File: src/rtl/pkt_mux_n_if.sv
// Packet mux bus bundle: N flattened input flit ports, one registered output
// port, arbitration select and status.
interface pkt_mux_n_if #(
  parameter int N     = 4,
  parameter int DATAW = 66,
  parameter int VCHW  = 2,
  parameter int SELW  = 3
) ();
  logic [N*DATAW-1:0] idata;
  logic [N-1:0]       ivalid;
  logic [N*VCHW-1:0]  ivch;
  logic [N-1:0]       iready;
  logic [SELW-1:0]    sel;
  logic [DATAW-1:0]   odata;
  logic               ovalid;
  logic [VCHW-1:0]    ovch;
  logic               oready;
  logic [N-1:0]       grant;
  logic [15:0]        pkt_cnt;

  modport slave (
    input  idata, ivalid, ivch, sel, oready,
    output iready, odata, ovalid, ovch, grant, pkt_cnt
  );

  modport master (
    output idata, ivalid, ivch, sel, oready,
    input  iready, odata, ovalid, ovch, grant, pkt_cnt
  );
endinterface

File: src/rtl/pkt_mux_n.sv
// N:1 packet multiplexer: arbitrates on HEAD flits, locks the output to the
// winning port until its TAIL, and drives one registered valid/ready stage.
module pkt_mux_n #(
  parameter int N     = 4,
  parameter int DATAW = 66,
  parameter int VCHW  = 2,
  parameter int SELW  = 3,
  parameter int MODE  = 1
) (
  input logic        clk,
  input logic        rst_,
  pkt_mux_n_if.slave bus
);
  localparam int PW = (N > 1) ? $clog2(N) : 1;

  typedef enum logic [1:0] {FT_NONE, FT_HEAD, FT_DATA, FT_TAIL} flit_t;
  typedef enum logic {IDLE, LOCKED} state_t;

  state_t           state_q, state_d;
  logic [DATAW-1:0] odata_q, odata_d;
  logic [VCHW-1:0]  ovch_q, ovch_d;
  logic             ovalid_q, ovalid_d;
  logic [N-1:0]     grant_q, grant_d;
  logic [15:0]      pkt_cnt_q, pkt_cnt_d;
  logic [PW-1:0]    lock_q, lock_d;
  logic [PW-1:0]    rr_ptr_q, rr_ptr_d;

  logic [1:0]       ftype [N];
  logic [N-1:0]     cand;
  logic             win_vld;
  logic [PW-1:0]    win_idx;
  logic [PW-1:0]    cur_idx;
  logic [1:0]       cur_type;
  logic [N-1:0]     iready;
  logic             ld;
  logic             xfer;

  for (genvar k = 0; k < N; k++) begin : g_type
    assign ftype[k] = bus.idata[k*DATAW + DATAW - 2 +: 2];
    assign cand[k]  = bus.ivalid[k] && (ftype[k] == FT_HEAD);
  end

  assign ld       = !ovalid_q || bus.oready;
  assign cur_idx  = (state_q == IDLE) ? win_idx : lock_q;
  assign cur_type = ftype[cur_idx];
  assign xfer     = bus.ivalid[cur_idx] && iready[cur_idx];

  // Arbitration among HEAD candidates: round-robin from rr_ptr or external sel
  always_comb begin
    win_vld = 1'b0;
    win_idx = '0;
    if (MODE == 1) begin
      for (int unsigned i = 0; i < N; i++) begin
        if (!win_vld && cand[(32'(rr_ptr_q) + i) % N]) begin
          win_vld = 1'b1;
          win_idx = PW'((32'(rr_ptr_q) + i) % N);
        end
      end
    end else begin
      if ((32'(bus.sel) < N) && cand[bus.sel[PW-1:0]]) begin
        win_vld = 1'b1;
        win_idx = bus.sel[PW-1:0];
      end
    end
  end

  // State register
  always_ff @(posedge clk) begin
    if (!rst_) state_q <= IDLE;
    else       state_q <= state_d;
  end

  // Next state: lock on an accepted HEAD, unlock on an accepted TAIL
  always_comb begin
    state_d = state_q;
    case (state_q)
      IDLE:    if (xfer) state_d = LOCKED;
      LOCKED:  if (xfer && cur_type == FT_TAIL) state_d = IDLE;
      default: state_d = IDLE;
    endcase
  end

  // Per-port accept: only the arbitration winner or the locked port may move
  always_comb begin
    iready = '0;
    if (rst_) begin
      if (state_q == IDLE) begin
        if (win_vld && ld) iready[win_idx] = 1'b1;
      end else begin
        iready[lock_q] = ld;
      end
    end
  end

  // Datapath next values; NONE flits are consumed without reaching the output
  always_comb begin
    odata_d   = odata_q;
    ovch_d    = ovch_q;
    ovalid_d  = ovalid_q;
    grant_d   = grant_q;
    pkt_cnt_d = pkt_cnt_q;
    lock_d    = lock_q;
    rr_ptr_d  = rr_ptr_q;
    if (ld) begin
      ovalid_d = 1'b0;
      if (xfer && cur_type != FT_NONE) begin
        ovalid_d = 1'b1;
        odata_d  = bus.idata[32'(cur_idx)*DATAW +: DATAW];
        ovch_d   = bus.ivch[32'(cur_idx)*VCHW +: VCHW];
      end
    end
    if (xfer && state_q == IDLE) begin
      lock_d           = cur_idx;
      grant_d          = '0;
      grant_d[cur_idx] = 1'b1;
    end
    if (xfer && state_q == LOCKED && cur_type == FT_TAIL) begin
      grant_d   = '0;
      pkt_cnt_d = pkt_cnt_q + 16'd1;
      if (MODE == 1) rr_ptr_d = PW'((32'(lock_q) + 1) % N);
    end
  end

  // Datapath and bookkeeping registers
  always_ff @(posedge clk) begin
    if (!rst_) begin
      odata_q   <= '0;
      ovch_q    <= '0;
      ovalid_q  <= 1'b0;
      grant_q   <= '0;
      pkt_cnt_q <= '0;
      lock_q    <= '0;
      rr_ptr_q  <= '0;
    end else begin
      odata_q   <= odata_d;
      ovch_q    <= ovch_d;
      ovalid_q  <= ovalid_d;
      grant_q   <= grant_d;
      pkt_cnt_q <= pkt_cnt_d;
      lock_q    <= lock_d;
      rr_ptr_q  <= rr_ptr_d;
    end
  end

  assign bus.iready  = iready;
  assign bus.odata   = odata_q;
  assign bus.ovch    = ovch_q;
  assign bus.ovalid  = ovalid_q;
  assign bus.grant   = grant_q;
  assign bus.pkt_cnt = pkt_cnt_q;
endmodule

File: src/flat_wrapper.sv
// flat-port wrapper written by rule: the top's interface ports become plain ports
module pkt_mux_n_flat 
#(
  parameter int N     = 4,
  parameter int DATAW = 66,
  parameter int VCHW  = 2,
  parameter int SELW  = 3,
  parameter int MODE  = 1
)
  (clk, rst_, bus_idata, bus_ivalid, bus_ivch, bus_sel, bus_oready, bus_iready, bus_odata, bus_ovalid, bus_ovch, bus_grant, bus_pkt_cnt);
  pkt_mux_n_if #(.N(N), .DATAW(DATAW), .VCHW(VCHW), .SELW(SELW)) bus_i ();
  input logic clk;
  input logic rst_;
  input wire logic [$bits(bus_i.idata)-1:0] bus_idata;
  input wire logic [$bits(bus_i.ivalid)-1:0] bus_ivalid;
  input wire logic [$bits(bus_i.ivch)-1:0] bus_ivch;
  input wire logic [$bits(bus_i.sel)-1:0] bus_sel;
  input wire logic [$bits(bus_i.oready)-1:0] bus_oready;
  output wire logic [$bits(bus_i.iready)-1:0] bus_iready;
  output wire logic [$bits(bus_i.odata)-1:0] bus_odata;
  output wire logic [$bits(bus_i.ovalid)-1:0] bus_ovalid;
  output wire logic [$bits(bus_i.ovch)-1:0] bus_ovch;
  output wire logic [$bits(bus_i.grant)-1:0] bus_grant;
  output wire logic [$bits(bus_i.pkt_cnt)-1:0] bus_pkt_cnt;
  assign bus_i.idata = bus_idata;
  assign bus_i.ivalid = bus_ivalid;
  assign bus_i.ivch = bus_ivch;
  assign bus_i.sel = bus_sel;
  assign bus_i.oready = bus_oready;
  assign bus_iready = bus_i.iready;
  assign bus_odata = bus_i.odata;
  assign bus_ovalid = bus_i.ovalid;
  assign bus_ovch = bus_i.ovch;
  assign bus_grant = bus_i.grant;
  assign bus_pkt_cnt = bus_i.pkt_cnt;
  pkt_mux_n #(.N(N), .DATAW(DATAW), .VCHW(VCHW), .SELW(SELW), .MODE(MODE)) u_core (.clk(clk), .rst_(rst_), .bus(bus_i));
endmodule
File: config.mk
export PLATFORM = ihp-sg13g2
export DESIGN_NAME = pkt_mux_n_flat
export DESIGN_NICKNAME = d
export VERILOG_FILES = /design/src/rtl/pkt_mux_n_if.sv /design/src/rtl/pkt_mux_n.sv /design/src/flat_wrapper.sv
export SDC_FILE = /design/constraint.sdc
export NUM_CORES = 1
export LEC_CHECK = 0
export ABC_AREA = 1
export BUFFER_PORTS_ARGS = -buffer_cell sg13g2_buf_2
export CAP_MARGIN = 20
export CORE_ASPECT_RATIO = 0.5
export CORE_MARGIN = 24
export CORE_UTILIZATION = 30
export DETAILED_ROUTE_END_ITERATION = 10
export GPL_ROUTABILITY_DRIVEN = 0
export GPL_TIMING_DRIVEN = 0
export HOLD_SLACK_MARGIN = 0.03
export REMOVE_ABC_BUFFERS = 1
export SKIP_LAST_GASP = 1
export SLEW_MARGIN = 40
export SYNTH_ARGS = -nofsm -noshare
export SYNTH_HDL_FRONTEND = slang
export SYNTH_SLANG_ARGS = --single-unit
File: constraint.sdc
create_clock -name clk -period 2.18 [get_ports clk]
set_input_delay 0 -clock clk [delete_from_list [all_inputs] [get_ports clk]]
set_output_delay 0 -clock clk [all_outputs]
set_load 0.01 [all_outputs]
==> impl_metrics.yaml, run 1 <==
grt:
  grt_start_max_net_pins: 17
  grt.overflow.total: 0
  grtUsageTotal: 0.0879
  grt_pass1_wl_um: 64000
  antenna_found_initial: 0
  grt_pass1_vias: 8139
layout:
  layout-drive-gt1-share: 0.409
  synthToLayoutAreaGrowth_pct: 46.3
  fin_nets: 1771
  fin_area_um2: 18300
  diodes: 0
run_status:
  status: "complete, but fails checks"
  violations: "fanout limit, setup timing"
synth:
  ys_seq_area_frac: 0.369
  synth_ff_type: "dfrbpq_1"
  netlist_area_um2: 12500
  synthTopCellsByCount: "nand2_1 (179), a22oi_1 (132), nor2_1 (101)"
  yosys-top-cells-area: "dfrbpq_1 (37%), a22oi_1 (11%), nand2_1 (10%)"
  syn_inst: 932
  ys_warn_count: 1
  synth_most_common_cell: "nand2_1"
  synth_cell_types: 27
  synth_area_per_cell_um2: 13.4
  yosysTopAreaCellShare: 0.369
  synth-seq-cells: 94
  synth.largest_area_cell: "dfrbpq_1"
setup_path:
  worst-path-buf-inv: 8
  crit_path_start_kind: "flip-flop"
  r2r_start: "u_core.rr_ptr_q[0]"
  r2r_cells: 23
  rrSetupSlack_ns: -0.02
  r2r_end: "u_core.bus.odata[0]"
  path_delay_family: "simple AND/OR/NAND/NOR gates"
  crit_chain: "buf_8, xnor2_1, inv_2, nand3_1, nand2_2, nand3_1, nand3_1, nand2_1, nand2_2, buf_1, nand2_2, nor2_2, nand2b_1, nor2_2, nor2_2, buf_8, buf_16, nand2_2, inv_8, buf_1, buf_16, nor2_1, nor2_1"
  end_kind: "flip-flop"
  crit_slowest_cell: "dfrbpq_2"
  critPathRequiredTime_ns: 2.27
  crit_path_frequent_cell: "nand2_2"
  critical_path_class: "flip-flop to flip-flop"
  arrival_ns: 2.29
  cp_max_fo: 7
  max_stage_delay_ns: 0.19
clock_network:
  path_clk_slew_ns: 0.03
  cts.sinks: 94
  cts_buffer_depth: 2
  clk_latency_ns: 0.21
  cts_buffers: 17
  cts_tree: "built"
  htreeDepth: 4
  root_buffer: "buf_16"
floorplanning:
  die_x_um: 336
  die_y_um: 192
  tap_cells: 0
  die_area_um2: 64600
  initial_utilization: 0.310
  num_io_pins: 375
  row_count: 37
  core_um2: 40300
sta:
  finalMaxSlewViolations: 0
  min_period_ns: 2.20
  worst_pin_slew_ns: 0.239
  rsz0062_at_grt: "yes"
  setup_viol: 21
  slew_headroom: 0.905
  finClkSkew_ns: 0.00549
  tns_ns: -0.158
  maxClockFrequency_mhz: 455
  setup_slack_ns: -0.0200
  hold_viol: 0
  fin_crit_sh: 1.01
  drv_fanout: 1
power:
  vdd_ir_drop_max_uv: 8390
  pwr_density_cell_nw_per_um2: 338
  power.static_leakage_uw: 1.49
  total_power_uw: 6170
routing:
  drtIter0Drc: 556
  dr_total_vias: 8220
  metal2_length_um: 28300
  post_drt_wl_per_cell_um: 30.7
  wl_metal4_um: 1830
  drtPass1Iterations: 4
  wl_metal3_um: 15600
  drt-total-wl_um: 45800
  drtAntennaViolNets: 0
  drc: 0
  routed_via_density: 5.52
placed_design:
  dp_slack_ns: -1.71
  numPortBuffers: 371
  placedInstanceArea_um2: 16300
  dpl.hpwl_um: 39400
hold_path:
  worstHoldStart: "bus_oready"
  min_path_type: "primary input to flip-flop"
  min_to: "u_core.bus.ovalid"
  holdPathStages: 4
job:
  maxCapViolations: 0
## per-layer routing
layer,vias up,global-route usage,share of wire
Metal5,-,0,0.00068
Metal4,4,0.00268,0.040
Metal3,280,0.110,0.34
Metal2,3718,0.256,0.62
Metal1,4218,-,-
## metrics by stage
stage	instances	hold slack, ns	utilization
after detailed placement	1433	0.249	0.405
after global placement	1326	0.249	0.386
after CTS	1479	0.0554	0.443
after global routing	1489	0.0887	0.453
after floorplan	955	0.0807	-
final	1489	0.0789	0.453
## state kept, by name, indices dropped and copies added (netlist names)
signal	count
u_core.bus.ovch	2
u_core.state_q	1
u_core.rr_ptr_q	2
u_core.bus.pkt_cnt	16
u_core.bus.grant	4
u_core.bus.ovalid	1
u_core.lock_q	2
u_core.bus.odata	66
## repair_timing
action | 4_1_cts | 5_1_grt
resized for setup | 107 | 62
hold endpoints to repair | 0 | 0
pin swaps | 20 | 22
setup endpoints to repair | 94 | 92
hold buffers | 0 | 0
setup buffers | 31 | 12
## kinds of logic after synthesis
group,after synthesis,share of synthesized area
buf+inv,98,0.0901
simple gates,576,0.396
compound gates,149,0.128
xor+xnor,14,0.0163
other cells,1,0.000582
flops,94,0.369
## worst min-delay path, stage by stage
cell and delay [ns]:
buf_2 0.05, nor2b_1 0.05, inv_1 0.08, a21oi_1 0.07
## area by class of cell
type | instances | area, um^2
Timing Repair Buffer | 515 | 5110
Clock inverter | 2 | 10.9
Inverter | 28 | 181
Fill cell | 2510 | 22000
Multi-Input combinational cell | 739 | 6890
Clock buffer | 17 | 771
Sequential cell | 94 | 4610
Tie cell | 94 | 682
## placed cells by master, fill, tap and decap left out
cell type	n
nor2_2	110
nor2_1	89
buf_8	18
buf_2	395
o21ai_1	2
nor2b_2	4
inv_2	3
xor2_1	1
nand2b_1	4
inv_4	2
nor3_1	5
xnor2_1	13
tiehi	94
nand2_2	40
a22oi_1	132
and2_1	68
nand2_1	152
dfrbpq_2	1
dfrbpq_1	93
nand4_1	4
buf_1	86
nor3_2	1
nand3_1	86
inv_1	24
buf_4	8
a21oi_1	14
a21oi_2	1
inv_8	1
nor2b_1	13
buf_16	25
## report_power, final
| part | switching, uW | internal [uW] |
|---|---|---|
| Combinational | 1010 | 852 |
| Clock | 536 | 1130 |
| Sequential | 68.1 | 2580 |
| Total | 1610 | 4560 |
## worst max path at each step
stage	endpoint	cells after the start	startpoint
2_1_floorplan	u_core.bus.odata[0]	16	u_core.rr_ptr_q[0]
3_3_place_gp	u_core.bus.odata[50]	19	u_core.rr_ptr_q[0]
3_5_place_dp	u_core.bus.odata[50]	27	u_core.rr_ptr_q[0]
4_1_cts	u_core.bus.odata[50]	24	u_core.rr_ptr_q[0]
5_1_grt	u_core.bus.odata[61]	25	u_core.rr_ptr_q[0]
6_report	u_core.bus.odata[0]	23	u_core.rr_ptr_q[0]
(Power assumes the default switching activity.)
==> run 2: changes to the inputs <==
Settings changed: SKIP_LAST_GASP 1 to not set.
==> impl_metrics.yaml, run 2 (synthesis gave the netlist of run 1 again) <==
grt:
  grt_pass1_vias: 8139
  grtUsageTotal: 0.0879
  antenna_found_initial: 0
  grt_start_max_net_pins: 17
  grt_pass1_wl_um: 64000
  grt.overflow.total: 0
clock_network:
  root_buffer: "buf_16"
  clk_latency_ns: 0.21
  path_clk_slew_ns: 0.03
  cts_buffers: 17
  cts_buffer_depth: 2
  cts_tree: "built"
  cts.sinks: 94
  htreeDepth: 4
hold_path:
  min_path_type: "primary input to flip-flop"
sta:
  fin_crit_sh: 1.01
  hold_viol: 0
  drv_fanout: 1
  min_period_ns: 2.20
  slew_headroom: 0.902
  rsz0062_at_grt: "yes"
  maxClockFrequency_mhz: 454
  finClkSkew_ns: 0.00514
  finalMaxSlewViolations: 0
  setup_viol: 21
  worst_pin_slew_ns: 0.245
  setup_slack_ns: -0.0209
routing:
  wl_metal4_um: 1830
  routed_via_density: 5.52
  metal2_length_um: 28400
  drtPass1Iterations: 5
  drtIter0Drc: 566
  drt-total-wl_um: 45800
  post_drt_wl_per_cell_um: 30.7
  wl_metal3_um: 15600
  drtAntennaViolNets: 0
  dr_total_vias: 8216
  drc: 0
layout:
  final_common_cell: "buf_2"
  synthToLayoutAreaGrowth_pct: 46.4
  final_cell_mix: "buf_2 (396), nand2_1 (152), a22oi_1 (132)"
  fin_util: 0.453
  largest_reg_flops: 66
  fillers: 2509
  layout-drive-gt1-share: 0.410
  diodes: 0
  fin_nets: 1771
floorplanning:
  num_io_pins: 375
  die_y_um: 192
  tap_cells: 0
  die_area_um2: 64600
  die_x_um: 336
  initial_utilization: 0.310
  core_um2: 40300
  row_count: 37
placed_design:
  dp_slack_ns: -1.71
  dpl.hpwl_um: 39400
  numPortBuffers: 371
power:
  vdd_ir_drop_max_uv: 8390
  power.static_leakage_uw: 1.49
  pwr_density_cell_nw_per_um2: 338
setup_path:
  critical_path_class: "flip-flop to flip-flop"
  critPathRequiredTime_ns: 2.27
  crit_path_start_kind: "flip-flop"
  cp_max_fo: 7
  end_kind: "flip-flop"
  arrival_ns: 2.29
  rrSetupSlack_ns: -0.02
job:
  maxCapViolations: 0
run_status:
  status: "complete, but fails checks"
  violations: "fanout limit, setup timing"
## run 2: changes by cell type in the layout (fill, tap and decap cells not counted)
cell / delta
buf_2: +1
a21oi_1: -1
buf_1: -1
a21oi_2: +1
## run 2: worst paths after layout
path                                     startpoint                   to  cells after the start
worst max-delay path             u_core.rr_ptr_q[0]  u_core.bus.odata[0]                     23
worst min-delay path                     bus_oready    u_core.bus.ovalid                      4
worst max register to register   u_core.rr_ptr_q[0]  u_core.bus.odata[0]                     23
worst min register to register  u_core.bus.odata[4]  u_core.bus.odata[4]                      2
## run 2: metrics by stage
step | instance area, um^2 | total power [uW] | TNS (ns) | cells | hold WS [ns]
global route | 18300 | 6450 | -13.62 | 1489 | 0.0887
global placement | 15600 | 4150 | -246.24 | 1326 | 0.249
CTS | 17800 | 6140 | -0.114 | 1479 | 0.0554
detailed placement | 16300 | 4290 | -111.68 | 1433 | 0.249
floorplan | 12200 | 3520 | -107.80 | 955 | 0.0807
finish | 18300 | 6170 | -0.174 | 1489 | 0.0787
## run 2: worst max-delay path, stage by stage (launching register included)
cell and delay, ns:
dfrbpq_2 0.19, buf_8 0.08, xnor2_1 0.13, inv_2 0.05, nand3_1 0.09, nand2_2 0.06, nand3_1 0.10, nand3_1 0.08
nand2_1 0.08, nand2_2 0.09, buf_1 0.10, nand2_2 0.08, nor2_2 0.06, nand2b_1 0.08, nor2_2 0.04, nor2_2 0.12
buf_8 0.11, buf_16 0.07, nand2_2 0.09, inv_8 0.07, buf_1 0.12, buf_16 0.10, nor2_1 0.03, nor2_1 0.06
## run 2: repair_timing
| item | in CTS | in global routing |
|---|---|---|
| setup endpoints to repair | 94 | 92 |
| endpoints found under the hold margin | 0 | 0 |
| hold buffers | 0 | 0 |
| setup buffers | 31 | 12 |
| resized for setup | 108 | 63 |
| pin swaps | 20 | 22 |
## run 2: per-layer routing
layer | part of all wire | track usage | up-vias
Metal2 | 0.62 | 0.256 | 3733
Metal1 | - | - | 4216
Metal5 | 0.00035 | 0 | -
Metal4 | 0.040 | 0.00268 | 2
Metal3 | 0.34 | 0.110 | 265
## run 2: cell type report
class / instances / area [um^2] / share of cell area
multi-input combinational: 739 / 6890 / 0.378
clock inverter: 2 / 10.9 / 0.000596
timing repair buffer: 515 / 5110 / 0.280
inverter: 28 / 181 / 0.00994
clock buffer: 17 / 771 / 0.0422
tie: 94 / 682 / 0.0374
sequential: 94 / 4610 / 0.252
## run 2: power by group
part	switching (uW)	internal, uW	total, uW
Clock	535	1130	1660
Combinational	1010	852	1860
Sequential	68.2	2580	2650
==> run 3: changes to the inputs <==
Settings changed: CAP_MARGIN 20 to not set, CORE_UTILIZATION 30 to 25.
==> impl_metrics.yaml, run 3 (synthesis gave the netlist of run 1 again) <==
run_status:
  status: "complete, but fails checks"
  violations: "fanout limit, setup timing"
setup_path:
  end_kind: "flip-flop"
  arrival_ns: 2.35
  r2r_end: "u_core.bus.odata[46]"
  r2r_cells: 25
  critical_path_class: "flip-flop to flip-flop"
  rrSetupSlack_ns: -0.08
  max_stage_delay_ns: 0.19
  crit_slowest_cell: "dfrbpq_2"
  r2r_start: "u_core.rr_ptr_q[0]"
  critPathRequiredTime_ns: 2.27
  worst-path-buf-inv: 10
  crit_path_start_kind: "flip-flop"
  cp_max_fo: 8
  path_delay_family: "simple AND/OR/NAND/NOR gates"
placed_design:
  dpl.hpwl_um: 37200
  dp.cells: 1429
  dp_slack_ns: -1.71
  placedInstanceArea_um2: 16300
  numPortBuffers: 371
sta:
  worst_pin_slew_ns: 0.227
  min_period_ns: 2.26
  setup_viol: 63
  slew_headroom: 0.909
  setup_slack_ns: -0.0766
  hold_viol: 0
  fin_crit_sh: 1.04
  drv_fanout: 1
  maxClockFrequency_mhz: 443
  finClkSkew_ns: 0.00755
  rsz0062_at_grt: "yes"
  finalMaxSlewViolations: 0
floorplanning:
  core_um2: 48900
  die_y_um: 206
  initial_utilization: 0.255
  num_io_pins: 375
  die_area_um2: 74900
  tap_cells: 0
  row_count: 41
  die_x_um: 364
routing:
  drtAntennaViolNets: 0
  routed_via_density: 5.55
  dr_total_vias: 8413
  drc: 0
  drtIter0Drc: 542
  drtPass1Iterations: 7
  drt-total-wl_um: 45800
  post_drt_wl_per_cell_um: 30.2
clock_network:
  root_buffer: "buf_16"
  cts_buffers: 17
  cts_buffer_depth: 2
  cts.sinks: 94
  clk_latency_ns: 0.22
  htreeDepth: 4
  cts_tree: "built"
  path_clk_slew_ns: 0.03
grt:
  grt_start_max_net_pins: 17
  antenna_found_initial: 0
  grt.overflow.total: 0
  grt_pass1_vias: 8077
  grt_pass1_wl_um: 62400
  grtUsageTotal: 0.0739
layout:
  final_cell_mix: "buf_2 (394), nand2_1 (138), nor2_2 (138)"
  fin_util: 0.396
  diodes: 0
  stdcell_count: 1517
  layout-drive-gt1-share: 0.446
  fin_area_um2: 19400
  largest_reg_flops: 66
  fin_nets: 1799
  synthToLayoutAreaGrowth_pct: 55.4
  final_common_cell: "buf_2"
power:
  vdd_ir_drop_max_uv: 6530
  pwr_density_cell_nw_per_um2: 335
  power.static_leakage_uw: 1.99
job:
  maxCapViolations: 0
hold_path:
  holdPathStages: 4
  min_to: "u_core.bus.ovalid"
  worstHoldStart: "bus_oready"
  min_path_type: "primary input to flip-flop"
run 3: cell types whose count changed in the layout (fill, tap and decap cells not counted), moves of 2 or more:
cell / previous run / this run
nand2_2: 40 / 54
buf_8: 18 / 30
nand2_1: 152 / 138
buf_16: 25 / 41
buf_4: 8 / 2
a21oi_1: 13 / 11
buf_2: 396 / 394
buf_1: 85 / 93
a21oi_2: 2 / 4
nor2_1: 89 / 61
nor2_2: 110 / 138
run 3: worst min-delay path, delay by kind of cell:
kind	cells	cell delay, ns
buf+inv	2	0.15
compound gates	1	0.08
simple gates	1	0.06
run 3: through the flow:
| stage | hold WS (ns) | setup TNS, ns | total power, uW |
|---|---|---|---|
| floorplan | 0.0807 | -107.80 | 3520 |
| global placement | 0.247 | -255.02 | 4180 |
| detailed placement | 0.247 | -121.70 | 4260 |
| CTS | 0.0513 | -1.24 | 6230 |
| global route | 0.0952 | -22.72 | 6760 |
| finish | 0.103 | -3.03 | 6490 |
run 3: timing repair:
item,4_1_cts,5_1_grt
setup endpoints to repair,94,94
gates cloned,0,0
gates resized for setup,153,121
setup buffers,33,51
hold buffers,0,0
pin swaps,35,34
run 3: worst max path at each step:
stage | depth (start not counted) | startpoint | endpoint
2_1_floorplan | 16 | u_core.rr_ptr_q[0] | u_core.bus.odata[0]
3_3_place_gp | 17 | u_core.rr_ptr_q[0] | u_core.bus.odata[44]
3_5_place_dp | 27 | u_core.rr_ptr_q[0] | u_core.bus.odata[51]
4_1_cts | 24 | u_core.rr_ptr_q[0] | u_core.bus.odata[4]
5_1_grt | 25 | u_core.rr_ptr_q[0] | u_core.bus.odata[19]
6_report | 25 | u_core.rr_ptr_q[0] | u_core.bus.odata[46]
run 3: area by class of cell:
cell class	instances	area (um^2)
fillers	3181	29600
multi-input cells	739	7060
tie cells	94	682
repair buffers	543	6070
clock buffers	17	771
flip-flops and latches	94	4610
clock inverters	2	10.9
inverters	28	171
run 3: routing by layer:
| metal | vias up | track usage | wire length, um |
|---|---|---|---|
| Metal5 | - | 0 | 19 |
| Metal4 | 6 | 0.00463 | 3040 |
| Metal3 | 359 | 0.0848 | 13600 |
| Metal2 | 3769 | 0.223 | 29100 |
| Metal1 | 4279 | - | - |
run 3: power breakdown:
part / total (uW) / internal (uW) / switching [uW]
combinational: 2170 / 1090 / 1070
clock: 1680 / 1130 / 549
sequential: 2650 / 2580 / 67.4
